### src/rtl/ctrl_pkg.sv
// Shared encodings for the control unit: opcode/func fields, ALU operation codes,
// FSM states and the packed datapath control vector.
package ctrl_pkg;

  localparam logic [5:0] OP_RTYPE = 6'h00;
  localparam logic [5:0] OP_J     = 6'h02;
  localparam logic [5:0] OP_JAL   = 6'h03;
  localparam logic [5:0] OP_BEQ   = 6'h04;
  localparam logic [5:0] OP_BNE   = 6'h05;
  localparam logic [5:0] OP_ADDI  = 6'h08;
  localparam logic [5:0] OP_ANDI  = 6'h0C;
  localparam logic [5:0] OP_ORI   = 6'h0D;
  localparam logic [5:0] OP_LW    = 6'h23;
  localparam logic [5:0] OP_SW    = 6'h2B;

  localparam logic [5:0] FN_SLL  = 6'h00;
  localparam logic [5:0] FN_SRL  = 6'h02;
  localparam logic [5:0] FN_JR   = 6'h08;
  localparam logic [5:0] FN_MULT = 6'h18;
  localparam logic [5:0] FN_DIV  = 6'h1A;
  localparam logic [5:0] FN_ADD  = 6'h20;
  localparam logic [5:0] FN_SUB  = 6'h22;
  localparam logic [5:0] FN_AND  = 6'h24;
  localparam logic [5:0] FN_OR   = 6'h25;

  typedef enum logic [2:0] {
    ALU_ADD = 3'd0,
    ALU_SUB = 3'd1,
    ALU_AND = 3'd2,
    ALU_OR  = 3'd3,
    ALU_SLL = 3'd4,
    ALU_SRL = 3'd5,
    ALU_MUL = 3'd6,
    ALU_DIV = 3'd7
  } alu_op_e;

  typedef enum logic [2:0] {
    ST_DECODE   = 3'd0,
    ST_MD_START = 3'd1,
    ST_MD_WAIT  = 3'd2,
    ST_MD_WRITE = 3'd3,
    ST_LW_READ  = 3'd4
  } state_e;

  typedef struct packed {
    logic    mem_to_reg;
    logic    mem_write_en;
    logic    reg_write_en;
    logic    alu_reset;
    logic    imm_sl;
    logic    br_sl;
    logic    reg_dest;
    logic    jump_sl;
    logic    breq_sl;
    logic    jump_reg_sl;
    logic    instr_stall_sl;
    logic    hi_lo_sl;
    alu_op_e alu_op;
  } ctrl_t;

endpackage

### src/rtl/control_unit_if.sv
// Bundle between the fetch/datapath side (master) and the control unit (slave):
// instruction fields and ALU handshake in, datapath selects/enables out.
interface control_unit_if;

  logic [5:0]  op_code;
  logic [5:0]  func;
  logic        alu_ready;
  logic        mem_to_reg;
  logic        mem_write_en;
  logic        reg_write_en;
  logic        alu_reset;
  logic        imm_sl;
  logic        br_sl;
  logic        reg_dest;
  logic        jump_sl;
  logic        breq_sl;
  logic        jump_reg_sl;
  logic        instr_stall_sl;
  logic        hi_lo_sl;
  logic [2:0]  alu_op;
  logic        illegal;
  logic [15:0] perf_stall_cnt;

  modport master (
    output op_code, func, alu_ready,
    input  mem_to_reg, mem_write_en, reg_write_en, alu_reset, imm_sl, br_sl, reg_dest,
           jump_sl, breq_sl, jump_reg_sl, instr_stall_sl, hi_lo_sl, alu_op, illegal,
           perf_stall_cnt
  );

  modport slave (
    input  op_code, func, alu_ready,
    output mem_to_reg, mem_write_en, reg_write_en, alu_reset, imm_sl, br_sl, reg_dest,
           jump_sl, breq_sl, jump_reg_sl, instr_stall_sl, hi_lo_sl, alu_op, illegal,
           perf_stall_cnt
  );

endinterface

### src/rtl/ctrl_decoder.sv
// Pure combinational instruction decode: op_code/func to control vector, plus flags
// that tell the sequencer an instruction needs the MULT/DIV or LW multi-cycle path.
module ctrl_decoder
  import ctrl_pkg::*;
(
  input  logic [5:0] op_code_i,
  input  logic [5:0] func_i,
  output ctrl_t      ctrl_o,
  output logic       is_md_o,
  output logic       is_lw_o,
  output logic       illegal_o
);

  always_comb begin
    ctrl_o        = '0;
    ctrl_o.alu_op = ALU_ADD;
    is_md_o       = 1'b0;
    is_lw_o       = 1'b0;
    illegal_o     = 1'b0;
    case (op_code_i)
      OP_RTYPE: begin
        case (func_i)
          FN_ADD: begin ctrl_o.reg_write_en = 1'b1; ctrl_o.alu_op = ALU_ADD; end
          FN_SUB: begin ctrl_o.reg_write_en = 1'b1; ctrl_o.alu_op = ALU_SUB; end
          FN_AND: begin ctrl_o.reg_write_en = 1'b1; ctrl_o.alu_op = ALU_AND; end
          FN_OR:  begin ctrl_o.reg_write_en = 1'b1; ctrl_o.alu_op = ALU_OR;  end
          FN_SLL: begin ctrl_o.reg_write_en = 1'b1; ctrl_o.alu_op = ALU_SLL; end
          FN_SRL: begin ctrl_o.reg_write_en = 1'b1; ctrl_o.alu_op = ALU_SRL; end
          FN_JR:  begin ctrl_o.jump_sl = 1'b1; ctrl_o.jump_reg_sl = 1'b1; end
          FN_MULT, FN_DIV: begin
            // Issue cycle: reset the iterative ALU and hold the PC.
            is_md_o               = 1'b1;
            ctrl_o.alu_reset      = 1'b1;
            ctrl_o.instr_stall_sl = 1'b1;
            ctrl_o.alu_op         = (func_i == FN_DIV) ? ALU_DIV : ALU_MUL;
          end
          default: illegal_o = 1'b1;
        endcase
      end
      OP_ADDI: begin ctrl_o.imm_sl = 1'b1; ctrl_o.reg_dest = 1'b1; ctrl_o.reg_write_en = 1'b1; end
      OP_ANDI: begin
        ctrl_o.imm_sl = 1'b1; ctrl_o.reg_dest = 1'b1; ctrl_o.reg_write_en = 1'b1;
        ctrl_o.alu_op = ALU_AND;
      end
      OP_ORI: begin
        ctrl_o.imm_sl = 1'b1; ctrl_o.reg_dest = 1'b1; ctrl_o.reg_write_en = 1'b1;
        ctrl_o.alu_op = ALU_OR;
      end
      OP_SW:  begin ctrl_o.imm_sl = 1'b1; ctrl_o.mem_write_en = 1'b1; end
      OP_BEQ: begin ctrl_o.br_sl = 1'b1; ctrl_o.breq_sl = 1'b1; ctrl_o.alu_op = ALU_SUB; end
      OP_BNE: begin ctrl_o.br_sl = 1'b1; ctrl_o.alu_op = ALU_SUB; end
      OP_J:   ctrl_o.jump_sl = 1'b1;
      OP_JAL: begin ctrl_o.jump_sl = 1'b1; ctrl_o.reg_write_en = 1'b1; end
      OP_LW: begin
        // Address goes out this cycle; the synchronous memory answers next cycle.
        is_lw_o               = 1'b1;
        ctrl_o.instr_stall_sl = 1'b1;
        ctrl_o.imm_sl         = 1'b1;
      end
      default: illegal_o = 1'b1;
    endcase
  end

endmodule

### src/rtl/control_unit.sv
// Control unit: same-cycle decode for single-cycle ops, FSM sequencing for MULT/DIV and LW.
// Optional stall-cycle performance counter enabled by defining CTRL_PERF_CNT_EN.
module control_unit
  import ctrl_pkg::*;
#(
  parameter int unsigned MAX_WAIT = 256
) (
  input logic           clock,
  input logic           reset,
  control_unit_if.slave bus
);

  localparam logic [7:0] LAST_CNT = 8'(MAX_WAIT - 1);

  ctrl_t   dec_ctrl;
  logic    dec_md;
  logic    dec_lw;
  logic    dec_illegal;
  state_e  state_q;
  alu_op_e md_op_q;
  logic [7:0] cnt_q;
  logic    md_timeout;
  ctrl_t   out_c;
  logic    illegal_c;

  ctrl_decoder u_decoder (
    .op_code_i (bus.op_code),
    .func_i    (bus.func),
    .ctrl_o    (dec_ctrl),
    .is_md_o   (dec_md),
    .is_lw_o   (dec_lw),
    .illegal_o (dec_illegal)
  );

  assign md_timeout = (state_q == ST_MD_WAIT) && !bus.alu_ready && (cnt_q == LAST_CNT);

  always_ff @(posedge clock) begin
    if (reset) begin
      state_q <= ST_DECODE;
      md_op_q <= ALU_ADD;
      cnt_q   <= '0;
    end else begin
      case (state_q)
        ST_DECODE: begin
          if (dec_md) begin
            state_q <= ST_MD_START;
            md_op_q <= dec_ctrl.alu_op;
          end else if (dec_lw) begin
            state_q <= ST_LW_READ;
          end
        end
        ST_MD_START: begin
          state_q <= ST_MD_WAIT;
          cnt_q   <= '0;
        end
        ST_MD_WAIT: begin
          if (bus.alu_ready)   state_q <= ST_MD_WRITE;
          else if (md_timeout) state_q <= ST_DECODE;
          else                 cnt_q   <= cnt_q + 8'd1;
        end
        ST_MD_WRITE: state_q <= ST_DECODE;
        ST_LW_READ:  state_q <= ST_DECODE;
        default:     state_q <= ST_DECODE;
      endcase
    end
  end

  // On timeout the stall drops in the aborting cycle so the PC moves past the faulty op.
  always_comb begin
    out_c        = '0;
    out_c.alu_op = ALU_ADD;
    illegal_c    = 1'b0;
    case (state_q)
      ST_DECODE: begin
        out_c     = dec_ctrl;
        illegal_c = dec_illegal;
      end
      ST_MD_START: begin
        out_c.instr_stall_sl = 1'b1;
        out_c.alu_op         = md_op_q;
      end
      ST_MD_WAIT: begin
        out_c.instr_stall_sl = !md_timeout;
        out_c.alu_op         = md_op_q;
        illegal_c            = md_timeout;
      end
      ST_MD_WRITE: begin
        out_c.hi_lo_sl     = 1'b1;
        out_c.reg_write_en = 1'b1;
        out_c.alu_op       = md_op_q;
      end
      ST_LW_READ: begin
        out_c.imm_sl       = 1'b1;
        out_c.mem_to_reg   = 1'b1;
        out_c.reg_dest     = 1'b1;
        out_c.reg_write_en = 1'b1;
      end
      default: ;
    endcase
    if (reset) begin
      out_c        = '0;
      out_c.alu_op = ALU_ADD;
      illegal_c    = 1'b0;
    end
  end

  assign bus.mem_to_reg     = out_c.mem_to_reg;
  assign bus.mem_write_en   = out_c.mem_write_en;
  assign bus.reg_write_en   = out_c.reg_write_en;
  assign bus.alu_reset      = out_c.alu_reset;
  assign bus.imm_sl         = out_c.imm_sl;
  assign bus.br_sl          = out_c.br_sl;
  assign bus.reg_dest       = out_c.reg_dest;
  assign bus.jump_sl        = out_c.jump_sl;
  assign bus.breq_sl        = out_c.breq_sl;
  assign bus.jump_reg_sl    = out_c.jump_reg_sl;
  assign bus.instr_stall_sl = out_c.instr_stall_sl;
  assign bus.hi_lo_sl       = out_c.hi_lo_sl;
  assign bus.alu_op         = out_c.alu_op;
  assign bus.illegal        = illegal_c;

`ifdef CTRL_PERF_CNT_EN
  logic [15:0] perf_q;

  always_ff @(posedge clock) begin
    if (reset) begin
      perf_q <= '0;
    end else if (out_c.instr_stall_sl && (perf_q != 16'hFFFF)) begin
      perf_q <= perf_q + 16'd1;
    end
  end

  assign bus.perf_stall_cnt = perf_q;
`else
  assign bus.perf_stall_cnt = 16'd0;
`endif

endmodule

### src/flat_wrapper.sv
// flat-port wrapper written by rule: the top's interface ports become plain ports
module control_unit_flat import ctrl_pkg::*;
#(
  parameter int unsigned MAX_WAIT = 256
)
  (clock, reset, bus_op_code, bus_func, bus_alu_ready, bus_mem_to_reg, bus_mem_write_en, bus_reg_write_en, bus_alu_reset, bus_imm_sl, bus_br_sl, bus_reg_dest, bus_jump_sl, bus_breq_sl, bus_jump_reg_sl, bus_instr_stall_sl, bus_hi_lo_sl, bus_alu_op, bus_illegal, bus_perf_stall_cnt);
  control_unit_if bus_i ();
  input logic clock;
  input logic reset;
  input wire logic [$bits(bus_i.op_code)-1:0] bus_op_code;
  input wire logic [$bits(bus_i.func)-1:0] bus_func;
  input wire logic [$bits(bus_i.alu_ready)-1:0] bus_alu_ready;
  output wire logic [$bits(bus_i.mem_to_reg)-1:0] bus_mem_to_reg;
  output wire logic [$bits(bus_i.mem_write_en)-1:0] bus_mem_write_en;
  output wire logic [$bits(bus_i.reg_write_en)-1:0] bus_reg_write_en;
  output wire logic [$bits(bus_i.alu_reset)-1:0] bus_alu_reset;
  output wire logic [$bits(bus_i.imm_sl)-1:0] bus_imm_sl;
  output wire logic [$bits(bus_i.br_sl)-1:0] bus_br_sl;
  output wire logic [$bits(bus_i.reg_dest)-1:0] bus_reg_dest;
  output wire logic [$bits(bus_i.jump_sl)-1:0] bus_jump_sl;
  output wire logic [$bits(bus_i.breq_sl)-1:0] bus_breq_sl;
  output wire logic [$bits(bus_i.jump_reg_sl)-1:0] bus_jump_reg_sl;
  output wire logic [$bits(bus_i.instr_stall_sl)-1:0] bus_instr_stall_sl;
  output wire logic [$bits(bus_i.hi_lo_sl)-1:0] bus_hi_lo_sl;
  output wire logic [$bits(bus_i.alu_op)-1:0] bus_alu_op;
  output wire logic [$bits(bus_i.illegal)-1:0] bus_illegal;
  output wire logic [$bits(bus_i.perf_stall_cnt)-1:0] bus_perf_stall_cnt;
  assign bus_i.op_code = bus_op_code;
  assign bus_i.func = bus_func;
  assign bus_i.alu_ready = bus_alu_ready;
  assign bus_mem_to_reg = bus_i.mem_to_reg;
  assign bus_mem_write_en = bus_i.mem_write_en;
  assign bus_reg_write_en = bus_i.reg_write_en;
  assign bus_alu_reset = bus_i.alu_reset;
  assign bus_imm_sl = bus_i.imm_sl;
  assign bus_br_sl = bus_i.br_sl;
  assign bus_reg_dest = bus_i.reg_dest;
  assign bus_jump_sl = bus_i.jump_sl;
  assign bus_breq_sl = bus_i.breq_sl;
  assign bus_jump_reg_sl = bus_i.jump_reg_sl;
  assign bus_instr_stall_sl = bus_i.instr_stall_sl;
  assign bus_hi_lo_sl = bus_i.hi_lo_sl;
  assign bus_alu_op = bus_i.alu_op;
  assign bus_illegal = bus_i.illegal;
  assign bus_perf_stall_cnt = bus_i.perf_stall_cnt;
  control_unit #(.MAX_WAIT(MAX_WAIT)) u_core (.clock(clock), .reset(reset), .bus(bus_i));
endmodule
### config.mk
export PLATFORM = ihp-sg13g2
export DESIGN_NAME = control_unit_flat
export DESIGN_NICKNAME = d
export VERILOG_FILES = /design/src/rtl/ctrl_pkg.sv /design/src/rtl/control_unit_if.sv /design/src/rtl/ctrl_decoder.sv /design/src/rtl/control_unit.sv /design/src/flat_wrapper.sv
export SDC_FILE = /design/constraint.sdc
export NUM_CORES = 1
export LEC_CHECK = 0
export ABC_AREA = 1
export BUFFER_PORTS_ARGS = -buffer_cell sg13g2_buf_4
export CAP_MARGIN = 30
export CORE_MARGIN = 20
export CORE_UTILIZATION = 52
export CTS_CLUSTER_SIZE = 5
export DETAILED_ROUTE_END_ITERATION = 10
export PLACE_DENSITY_LB_ADDON = 0.25
export SLEW_MARGIN = 20
export SYNTH_ARGS = -nofsm -noshare
export SYNTH_HDL_FRONTEND = slang
export SYNTH_SLANG_ARGS = --single-unit
### constraint.sdc
create_clock -name clock -period 1.7 [get_ports clock]
set_clock_uncertainty 0.05 [all_clocks]
set_input_delay 0.425 -clock clock [delete_from_list [all_inputs] [get_ports clock]]
set_output_delay 0.425 -clock clock [all_outputs]
set_load 0.01 [all_outputs]
==> results of run 1 <==
[per-stage QoR]
| step | util (%) | setup TNS [ns] | hold slack (ns) |
|---|---|---|---|
| after floorplan | - | 0 | 0.220 |
| after global placement | 72.8 | -0.0195 | 0.237 |
| after detailed placement | 72.8 | -0.140 | 0.250 |
| after CTS | 80.7 | -0.0559 | 0.272 |
| after global routing | 84.5 | -0.944 | 0.298 |
| final | 84.5 | -0.285 | 0.276 |
[registers in the layout (all words and copies together) (netlist names)]
| signal | count |
|---|---|
| u_core.state_q | 3 |
| u_core.cnt_q | 8 |
| u_core.md_op_q | 3 |
[path summary, 6_finish.rpt]
path	end	startpoint	cells past startpoint
min reg2reg	u_core.md_op_q[1]	u_core.md_op_q[1]	2
min	u_core.md_op_q[1]	u_core.md_op_q[1]	2
max reg2reg	u_core.cnt_q[5]	u_core.cnt_q[0]	14
max	bus_reg_write_en	bus_func[5]	10
[power by group]
part           switching [W]  internal, W
clock network      0.0000639    0.0000356
logic              0.0000529    0.0000428
registers        0.000000393     0.000441
total               0.000117     0.000520
[worst min-delay path, cell delays in order (launching register included)]
cell and delay (ns):
sg13g2_dfrbpq_1 0.19, sg13g2_inv_1 0.05, sg13g2_a21oi_1 0.06
[cells in the mapped netlist, drive strengths merged]
master / count / share of area [%]
a21o: 2 / 1.2
a21oi: 19 / 7.9
and2: 2 / 0.84
buf: 19 / 6.4
dfrbpq: 14 / 32
inv: 25 / 6.3
nand2: 29 / 10
nand2b: 3 / 1.3
nand3: 11 / 4.6
nand3b: 3 / 1.8
nand4: 5 / 2.5
nor2: 32 / 11
nor2b: 8 / 3.3
nor3: 14 / 6.9
nor4: 1 / 0.50
o21ai: 6 / 2.5
tiehi: 1 / 0.33
tielo: 1 / 0.33
xor2: 1 / 0.67
[area by class of cell]
cell class | count | area, um2
Multi-Input combinational cell | 136 | 1300
Sequential cell | 14 | 693
Timing Repair Buffer | 89 | 907
Tie cell | 30 | 218
Clock buffer | 3 | 27.2
Fill cell | 141 | 602
Inverter | 25 | 140
[layout by cell type, fill, tap and decap left out, types with 6 or more instances in the layout]
master           synthesis  final
sg13g2_dfrbpq_1         14     10
sg13g2_inv_1            25     23
sg13g2_buf_2             0     10
sg13g2_a21oi_1          19     17
sg13g2_tiehi             1     14
sg13g2_o21ai_1           6      6
sg13g2_nor3_2            3      9
sg13g2_nand2_1          25     19
sg13g2_nor2_1           32     27
sg13g2_nand3_1          11     11
sg13g2_nand2_2           4     10
sg13g2_tielo             1     16
sg13g2_buf_4             0     29
sg13g2_buf_1            19     52
[metal layers]
| metal | part of all wire [%] | global-route usage [%] | vias up |
|---|---|---|---|
| Metal1 | - | - | 802 |
| Metal2 | 55 | 20.2 | 695 |
| Metal3 | 40 | 10.3 | 69 |
| Metal4 | 5.2 | 0 | 0 |
| Metal5 | 0 | 0 | - |
[cells by family (layout without fill, tap and decap cells)]
family	count (synthesis)	count (layout)	synth area share, %
AND/OR/NAND/NOR	108	108	42.8
buffers and inverters	44	117	12.6
AO/OA/AOI/OAI	27	27	11.6
flip-flops	14	14	31.6
other	2	30	0.669
XOR/XNOR	1	1	0.669
[what timing repair did]
item,in CTS,in global routing
resized for setup,16,21
endpoints found under the hold margin,0,0
setup endpoints to repair,9,17
hold buffers,0,0
setup buffers,28,14
pin swaps,13,11
==> run_results.csv, run 1 <==
group,metric,value,unit
outcome,status,"finished, violations left",
outcome,violations,"negative setup slack",
drt,routed_via_density,5.27,
timing,hold_violations_final,0,
placed_design,port_buffers,30,
floorplanning,boundaryPins,47,
timing,setup_violations,6,
clocking,worst_setup_hold_path_clk_slew,0.07,ns
critical_path,data_arrival_time_of_the_worst_path,1.31,ns
timing,rsz0062_at_grt,"yes",
timing,final_min_period,1.79,ns
drt,drt_wl_total,5.82,mm
critical_path,cp_slowest_stage_delay,0.16,ns
timing,worst_slew_margin_rel,89.1,%
drt,route.metal4.wl,303,um
clocking,cts_buffers,3,
final_layout,finalNetCount,314,
power_and_ir_drop,p_leak,63.9,nW
floorplanning,placementRows,16,
drt,wl_metal2,3.22,mm
global_route,grt_start_max_net_pins,8,
global_route,tot_gr_track_use,7.29,%
logic_synthesis,netlist_instances,196,
timing,post-route-period-util,105,%
job,maxCapViolations,0,
hold_path,timing.hold.worst.class,"reg2reg",
drt,drc,0,
critical_path,cp_cell_sequence,"buf_16 > nor2b_2 > nand4_1 > buf_2 > buf_2 > nand2_2 > nor2b_2 > o21ai_1 > a21o_1 > buf_4",
timing,fanout_violations,0,
logic_synthesis,syn_avg_cell_area,11.1,um2
placed_design,place_inst,257,
critical_path,timing.critical_path.fanout_max,3,
clocking,clkLatencyLatePin,0.17,ns
power_and_ir_drop,post-layout-total-power,0.000637,W
logic_synthesis,yosysUniqueCellTypes,21,
drt,vias,1566,
drt,detail_route.iter0.violations,99,
global_route,via_count_of_the_first_global_routing_pass,1528,
critical_path,rrSetupSlack,0.18,ns
power_and_ir_drop,irDropWorstVdd,1910,uV
final_layout,final_layout_size_suffix_gt1_share,25.6,%
clocking,cts.htree.levels,1,
timing,max_slew.worst_pin.slew,0.274,ns
clocking,clockBufferDepth,2,
global_route,grt_pass1_wl,8.97,mm
placed_design,gp_routability_congestion,0.540,
floorplanning,die_height,105,um
final_layout,post-route-cell-area,0.00329,mm2
timing,timing_max_transition_violations_final,0,
placed_design,hpwlAfterDp,4.29,mm
drt,antenna_violating_nets_post_route,0,
power_and_ir_drop,cellPowerDensity,194,mW/mm2
critical_path,worst_setup_path_start_kind,"primary input",
clocking,tritoncts,"built",
drt,routedWlPerCell,19.6,um
logic_synthesis,mappedNetlistArea,0.00217,mm2
timing,max_freq,560,MHz
floorplanning,core_area,0.00389,mm2
clocking,clock-root-buffer,"sg13g2_buf_2",
timing,finalWorstSetupSlack,-0.0863,ns
final_layout,instances_no_fill,297,
floorplanning,number_of_well_tap_cells_placed,0,
floorplanning,dieArea,0.0109,mm2
critical_path,crit_path_top_delay_cell,"sg13g2_nand4_1",
final_layout,antenna_cells,0,
clocking,clkSinkCount,14,
logic_synthesis,yosysWarnings,1,
logic_synthesis,register_area_share_after_synthesis,31.6,%
critical_path,timing.critical_path.to_type,"primary output",
final_layout,syn2layout_area_growth,51.6,%
critical_path,timing.critical_path.required,1.22,ns
drt,detailroute.wirelength.metal3,2.30,mm
floorplanning,starting_density_of_the_core,55.7,%
placed_design,pre_cts_ws,-0.0885,ns
floorplanning,die_x,105,um
critical_path,worst-setup-path-type,"in2out",
global_route,antenna_found_initial,0,
critical_path,critPathBufInv,4,
drt,drt_pass1_iterations,4,
placed_design,postPlaceCellArea,0.00283,mm2
critical_path,cpLargestDelayFamily,"buffers and inverters",
logic_synthesis,synth-seq-cells,14,
global_route,grt_overflow_total,0,
(Power assumes the default switching activity.)
==> run 2, diff against run 1 <==
--- a/config.mk
+++ b/config.mk
@@ -9,11 +9,12 @@
 export BUFFER_PORTS_ARGS = -buffer_cell sg13g2_buf_4
 export CAP_MARGIN = 30
 export CORE_MARGIN = 20
-export CORE_UTILIZATION = 52
+export CORE_UTILIZATION = 53
 export CTS_CLUSTER_SIZE = 5
 export DETAILED_ROUTE_END_ITERATION = 10
 export PLACE_DENSITY_LB_ADDON = 0.25
 export SLEW_MARGIN = 20
 export SYNTH_ARGS = -nofsm -noshare
 export SYNTH_HDL_FRONTEND = slang
+export SYNTH_HIERARCHICAL = 1
 export SYNTH_SLANG_ARGS = --single-unit
==> run_results.csv, run 2 <==
group,metric,value,unit
drt,detail_route.iter0.violations,71,
clocking,cts.htree.levels,1,
timing,hold_violations_final,0,
logic_synthesis,register_area_share_after_synthesis,28.7,%
drt,wl_metal2,3.15,mm
global_route,antenna_found_initial,0,
global_route,grt_start_max_net_pins,9,
timing,finalWorstSetupSlack,-0.116,ns
final_layout,layout.cells.most_common_list,"48 x sg13g2_buf_1, 31 x sg13g2_nand2_1, 29 x sg13g2_inv_1, 28 x sg13g2_buf_4, 26 x sg13g2_nand3_1",
final_layout,number_of_flip_flops_under_the_largest_register_name,8,
timing,max_slew.worst_pin.slew,0.240,ns
floorplanning,placementRows,17,
timing,worst_slew_margin_rel,90.4,%
power_and_ir_drop,irDropWorstVdd,2760,uV
drt,routed_via_density,5.10,
global_route,grt_overflow_total,0,
logic_synthesis,yosysUniqueCellTypes,21,
drt,antenna_violating_nets_post_route,0,
logic_synthesis,synth.top_cells.by_area,"sg13g2_dfrbpq_1 29%, sg13g2_nand2_1 11%, sg13g2_nand3_1 9.9%",
logic_synthesis,netlist.top_cell.by_area,"sg13g2_dfrbpq_1",
global_route,tot_gr_track_use,7.14,%
clocking,worst_setup_hold_path_clk_slew,0.08,ns
logic_synthesis,netlist_instances,228,
logic_synthesis,synthMostInstantiatedCell,"sg13g2_nand2_1",
floorplanning,number_of_well_tap_cells_placed,0,
hold_path,timing.hold.worst.class,"reg2reg",
final_layout,num-fill-cells,201,
logic_synthesis,syn_avg_cell_area,10.5,um2
logic_synthesis,mappedNetlistArea,0.00239,mm2
clocking,clock-root-buffer,"sg13g2_buf_2",
final_layout,regMostFlops,"u_core/cnt_q",
timing,fanout_violations,0,
placed_design,port_buffers,30,
clocking,clkLatencyLatePin,0.18,ns
critical_path,timing.critical_path.fanout_max,4,
drt,drt_pass1_iterations,4,
drt,route.metal4.wl,293,um
outcome,violations,"negative setup slack",
logic_synthesis,synth_commonest_cells,"35 x sg13g2_nand2_1, 32 x sg13g2_inv_1, 29 x sg13g2_nor2_1, 26 x sg13g2_nand3_1, 21 x sg13g2_buf_1",
power_and_ir_drop,p_leak,73.9,nW
floorplanning,dieArea,0.0115,mm2
placed_design,hpwlAfterDp,4.36,mm
logic_synthesis,yosysWarnings,5,
final_layout,syn2layout_area_growth,44.5,%
critical_path,data_arrival_time_of_the_worst_path,1.34,ns
final_layout,largest_registers,"u_core/cnt_q (8), u_core/md_op_q (3), u_core/state_q (3)",
final_layout,layout.cells.most_common,"sg13g2_buf_1",
floorplanning,starting_density_of_the_core,55.7,%
critical_path,timing.critical_path.required,1.22,ns
floorplanning,boundaryPins,47,
timing,final_min_period,1.82,ns
timing,setup_violations,10,
final_layout,antenna_cells,0,
placed_design,postPlaceCellArea,0.00313,mm2
logic_synthesis,yosysTopAreaCellShare,28.7,%
power_and_ir_drop,cellPowerDensity,188,mW/mm2
critical_path,worst_setup_path_start_kind,"primary input",
floorplanning,die_height,107,um
global_route,via_count_of_the_first_global_routing_pass,1594,
drt,routedWlPerCell,17.9,um
logic_synthesis,synth-seq-cells,14,
drt,drc,0,
outcome,status,"finished, violations left",
timing,timing_max_transition_violations_final,0,
drt,drt_wl_total,5.79,mm
job,maxCapViolations,0,
critical_path,worst-setup-path-type,"in2out",
timing,max_freq,551,MHz
clocking,tritoncts,"built",
final_layout,final_layout_size_suffix_gt1_share,22.3,%
placed_design,gp_routability_congestion,0.510,
logic_synthesis,synth-main-ff-cell,"sg13g2_dfrbpq_1",
drt,vias,1646,
power_and_ir_drop,post-layout-total-power,0.000650,W
timing,rsz0062_at_grt,"yes",
timing,post-route-period-util,107,%
drt,detailroute.wirelength.metal3,2.33,mm
final_layout,post-route-cell-area,0.00345,mm2
final_layout,finalNetCount,340,
critical_path,rrSetupSlack,0.32,ns
global_route,grt_pass1_wl,9.08,mm
critical_path,timing.critical_path.mode_cell,"sg13g2_nor2_2",
floorplanning,core_area,0.00429,mm2
clocking,clockBufferDepth,2,
critical_path,crit_path_top_delay_cell,"sg13g2_nand3_1",
clocking,cts_buffers,3,
clocking,clkSinkCount,14,
critical_path,timing.critical_path.to_type,"primary output",
critical_path,cp_slowest_stage_delay,0.14,ns
floorplanning,die_x,107,um
critical_path,cp_cell_sequence,"buf_16 > nor2_2 > nand3_1 > nor2_2 > buf_1 > inv_2 > nor2_2 > nand2_2 > nand2_2 > nand3_1 > o21ai_1 > buf_4",
## run 2: where the power goes
| part | switching (W) | total [W] | internal, W |
|---|---|---|---|
| combinational | 0.0000577 | 0.000108 | 0.0000500 |
| sequential | 0.000000196 | 0.000440 | 0.000440 |
| clock | 0.0000660 | 0.000102 | 0.0000357 |
## run 2: repair_timing
| action | in CTS | in global routing |
|---|---|---|
| pin swaps | 10 | 13 |
| gates resized for setup | 10 | 19 |
| setup buffers | 16 | 9 |
| setup endpoints to repair | 9 | 16 |
| hold buffers | 0 | 0 |
## run 2: critical path, delay by kind of cell
family / cells / cell delay [ns]
buf+inv: 4 / 0.33
simple gates: 7 / 0.51
compound gates: 1 / 0.06
## run 2: cell families after synthesis
group	after synthesis	share of synthesized area, %
AOI/OAI and AO/OA	28	10.6
and+or+nand+nor	127	45.1
buffers and inverters	56	14.6
other	3	0.912
DFF	14	28.7
## run 2: final cells by class
cell class | instances | area (um2) | share of cell area [%]
multi-input combinational | 155 | 1400 | 40.6
timing repair buffer | 84 | 900 | 26.1
sequential | 14 | 688 | 19.9
tie | 32 | 232 | 6.73
inverter | 35 | 201 | 5.84
clock buffer | 3 | 27.2 | 0.789
## run 2: worst paths after layout
check                           end  depth (start not counted)               from
setup reg to reg    u_core/cnt_q[1]                         11  u_core/state_q[1]
hold reg to reg   u_core/md_op_q[1]                          2  u_core/md_op_q[1]
hold / removal    u_core/md_op_q[1]                          2  u_core/md_op_q[1]
setup / recovery        bus_illegal                         12     bus_op_code[3]
## run 2: stage by stage
| step | hold WS, ns | TNS, ns | cells | util (%) | worst slack [ns] |
|---|---|---|---|---|---|
| 2_1_floorplan | 0.216 | 0 | 257 | - | 0.168 |
| 3_3_place_gp | 0.228 | -0.194 | 300 | 73.0 | -0.0739 |
| 3_5_place_dp | 0.233 | -0.346 | 300 | 73.0 | -0.0766 |
| 4_1_cts | 0.256 | -0.313 | 319 | 77.8 | -0.0602 |
| 5_1_grt | 0.284 | -1.71 | 323 | 80.4 | -0.207 |
| 6_report | 0.258 | -0.697 | 323 | 80.4 | -0.116 |
## run 2: metal layers
layer   GRT usage [%]  share of wire (%)
Metal3           10.6                 40
Metal5              0               0.21
Metal4              0                5.1
Metal2           19.1                 54
==> run 3, diff against run 2 <==
--- a/config.mk
+++ b/config.mk
@@ -13,6 +13,7 @@
 export CTS_CLUSTER_SIZE = 5
 export DETAILED_ROUTE_END_ITERATION = 10
 export PLACE_DENSITY_LB_ADDON = 0.25
+export REMOVE_ABC_BUFFERS = 1
 export SLEW_MARGIN = 20
 export SYNTH_ARGS = -nofsm -noshare
 export SYNTH_HDL_FRONTEND = slang
==> run_results.csv, run 3 (synthesis gave the netlist of run 2 again) <==
group,metric,value,unit
power_and_ir_drop,cell_internal_power_dissipation,0.000533,W
floorplanning,die_height,107,um
critical_path,rrSetupSlack,0.26,ns
placed_design,place_inst,299,
placed_design,postPlaceCellArea,0.00312,mm2
final_layout,share_of_the_core_filled_with_cells,81.6,%
floorplanning,die_x,107,um
hold_path,timing.hold.worst.class,"reg2reg",
timing,final_min_period,1.89,ns
drt,detailroute.wirelength.metal3,2.48,mm
critical_path,worst_setup_path_start_kind,"primary input",
final_layout,post-route-cell-area,0.00350,mm2
clocking,cts.htree.levels,1,
drt,drt_pass1_iterations,4,
placed_design,hpwlAfterDp,4.26,mm
power_and_ir_drop,cellPowerDensity,188,mW/mm2
critical_path,cp_slowest_stage_delay,0.16,ns
drt,wl_metal2,3.19,mm
drt,drt_wl_total,6.00,mm
critical_path,timing.critical_path.to_type,"primary output",
drt,routedWlPerCell,18.8,um
clocking,clock-root-buffer,"sg13g2_buf_2",
global_route,via_count_of_the_first_global_routing_pass,1514,
job,maxCapViolations,0,
placed_design,port_buffers,30,
timing,fanout_violations,0,
timing,finalWorstSetupSlack,-0.192,ns
timing,timing_max_transition_violations_final,0,
global_route,grt_start_max_net_pins,9,
power_and_ir_drop,p_leak,75.5,nW
global_route,antenna_found_initial,0,
critical_path,cp_cell_sequence,"buf_16 > nor2_2 > nand3_1 > nor2_2 > buf_2 > nand2_1 > nand3_1 > inv_1 > o21ai_1 > buf_4",
final_layout,layout.cells.most_common_list,"33 x sg13g2_buf_1, 31 x sg13g2_nand2_1, 29 x sg13g2_inv_1, 27 x sg13g2_buf_4, 26 x sg13g2_nand3_1",
final_layout,syn2layout_area_growth,46.5,%
floorplanning,number_of_well_tap_cells_placed,0,
timing,rsz0062_at_grt,"yes",
power_and_ir_drop,power.combinational.fraction,17.7,%
power_and_ir_drop,post-layout-total-power,0.000657,W
floorplanning,core_area,0.00429,mm2
final_layout,antenna_cells,0,
final_layout,largest_registers,"u_core/cnt_q (8), u_core/md_op_q (3), u_core/state_q (3)",
critical_path,data_arrival_time_of_the_worst_path,1.42,ns
global_route,grt_pass1_wl,8.80,mm
drt,top_signal_layer_used,"Metal4",
clocking,clkSinkCount,14,
global_route,grt_overflow_total,0,
drt,route.metal4.wl,342,um
drt,vias,1659,
final_layout,number_of_flip_flops_under_the_largest_register_name,8,
outcome,status,"finished, violations left",
clocking,tritoncts,"built",
timing,hold_violations_final,0,
global_route,tot_gr_track_use,6.88,%
timing,fin_worst_hold_slack,0.253,ns
floorplanning,boundaryPins,47,
outcome,violations,"negative setup slack",
timing,setup_violations,12,
drt,routed_via_density,5.18,
power_and_ir_drop,net-switching-power,0.000124,W
clocking,clkLatencyLatePin,0.18,ns
floorplanning,placementRows,17,
timing,worst_slew_margin_rel,91.0,%
timing,post-route-period-util,111,%
final_layout,layout.cells.most_common,"sg13g2_buf_1",
critical_path,timing.critical_path.fanout_max,4,
clocking,worst_setup_hold_path_clk_slew,0.07,ns
critical_path,crit_path_top_delay_cell,"sg13g2_o21ai_1",
floorplanning,starting_density_of_the_core,55.7,%
clocking,cts_buffers,3,
final_layout,final_layout_size_suffix_gt1_share,26.3,%
drt,antenna_violating_nets_post_route,0,
power_and_ir_drop,irDropWorstVdd,2030,uV
power_and_ir_drop,pwr-share-clk,15.2,%
final_layout,instances_no_fill,320,
power_and_ir_drop,sequentialPowerShare,67.1,%
timing,max_freq,529,MHz
placed_design,gp_routability_congestion,0.518,
drt,drc,0,
power_and_ir_drop,switching_share,18.8,%
drt,detail_route.iter0.violations,95,
final_layout,regMostFlops,"u_core/cnt_q",
critical_path,worst-setup-path-type,"in2out",
final_layout,finalNetCount,337,
timing,max_slew.worst_pin.slew,0.225,ns
clocking,clockBufferDepth,2,
floorplanning,dieArea,0.0115,mm2
critical_path,timing.critical_path.required,1.22,ns
run 3: cell types whose count changed in the layout (fill, tap and decap cells not counted), sizes merged:
| cell | delta |
|---|---|
| buf | -3 |
run 3: path summary, 6_finish.rpt:
kind | cells past startpoint | to | start
setup / recovery | 10 | bus_alu_op[1] | bus_op_code[3]
hold / removal | 2 | u_core/md_op_q[0] | u_core/md_op_q[0]
setup reg to reg | 10 | u_core/cnt_q[1] | u_core/cnt_q[0]
hold reg to reg | 2 | u_core/md_op_q[0] | u_core/md_op_q[0]
run 3: critical path: cells and delay by family:
family	cells	cell delay [ns]
AO/OA/AOI/OAI	1	0.16
buffers and inverters	4	0.38
AND/OR/NAND/NOR	5	0.46
run 3: stage by stage:
stage               TNS [ns]  setup WS (ns)
floorplan                  0          0.170
global placement      -0.173        -0.0561
detailed placement    -0.309        -0.0646
CTS                   -0.222        -0.0390
global route           -2.14         -0.281
finish                -0.974         -0.192
run 3: final cells by class:
class,instances,area (um2)
Inverter,35,201
Multi-Input combinational cell,155,1410
Tie cell,32,232
Timing Repair Buffer,81,945
Sequential cell,14,686
Clock buffer,3,27.2
Fill cell,179,789
run 3: timing repair:
item / 4_1_cts / 5_1_grt
hold buffers: 0 / 0
setup buffers: 11 / 10
pin swaps: 11 / 16
resized for setup: 9 / 35
setup endpoints to repair: 9 / 13
hold endpoints to repair: 0 / 0
run 3: power by group through the flow:
stage,sequential (W),clock (W),combinational (W)
6_report,0.000441,0.0000996,0.000116
2_1_floorplan,0.000450,0,0.0000399
3_5_place_dp,0.000451,0,0.0000882
3_3_place_gp,0.000450,0,0.0000868
5_1_grt,0.000439,0.000113,0.000128
4_1_cts,0.000440,0.000103,0.0000950
run 3: layer usage:
layer / vias up / global-route usage [%]
Metal1: 866 / -
Metal2: 726 / 17.7
Metal3: 67 / 10.7
Metal4: 0 / 0
Metal5: - / 0
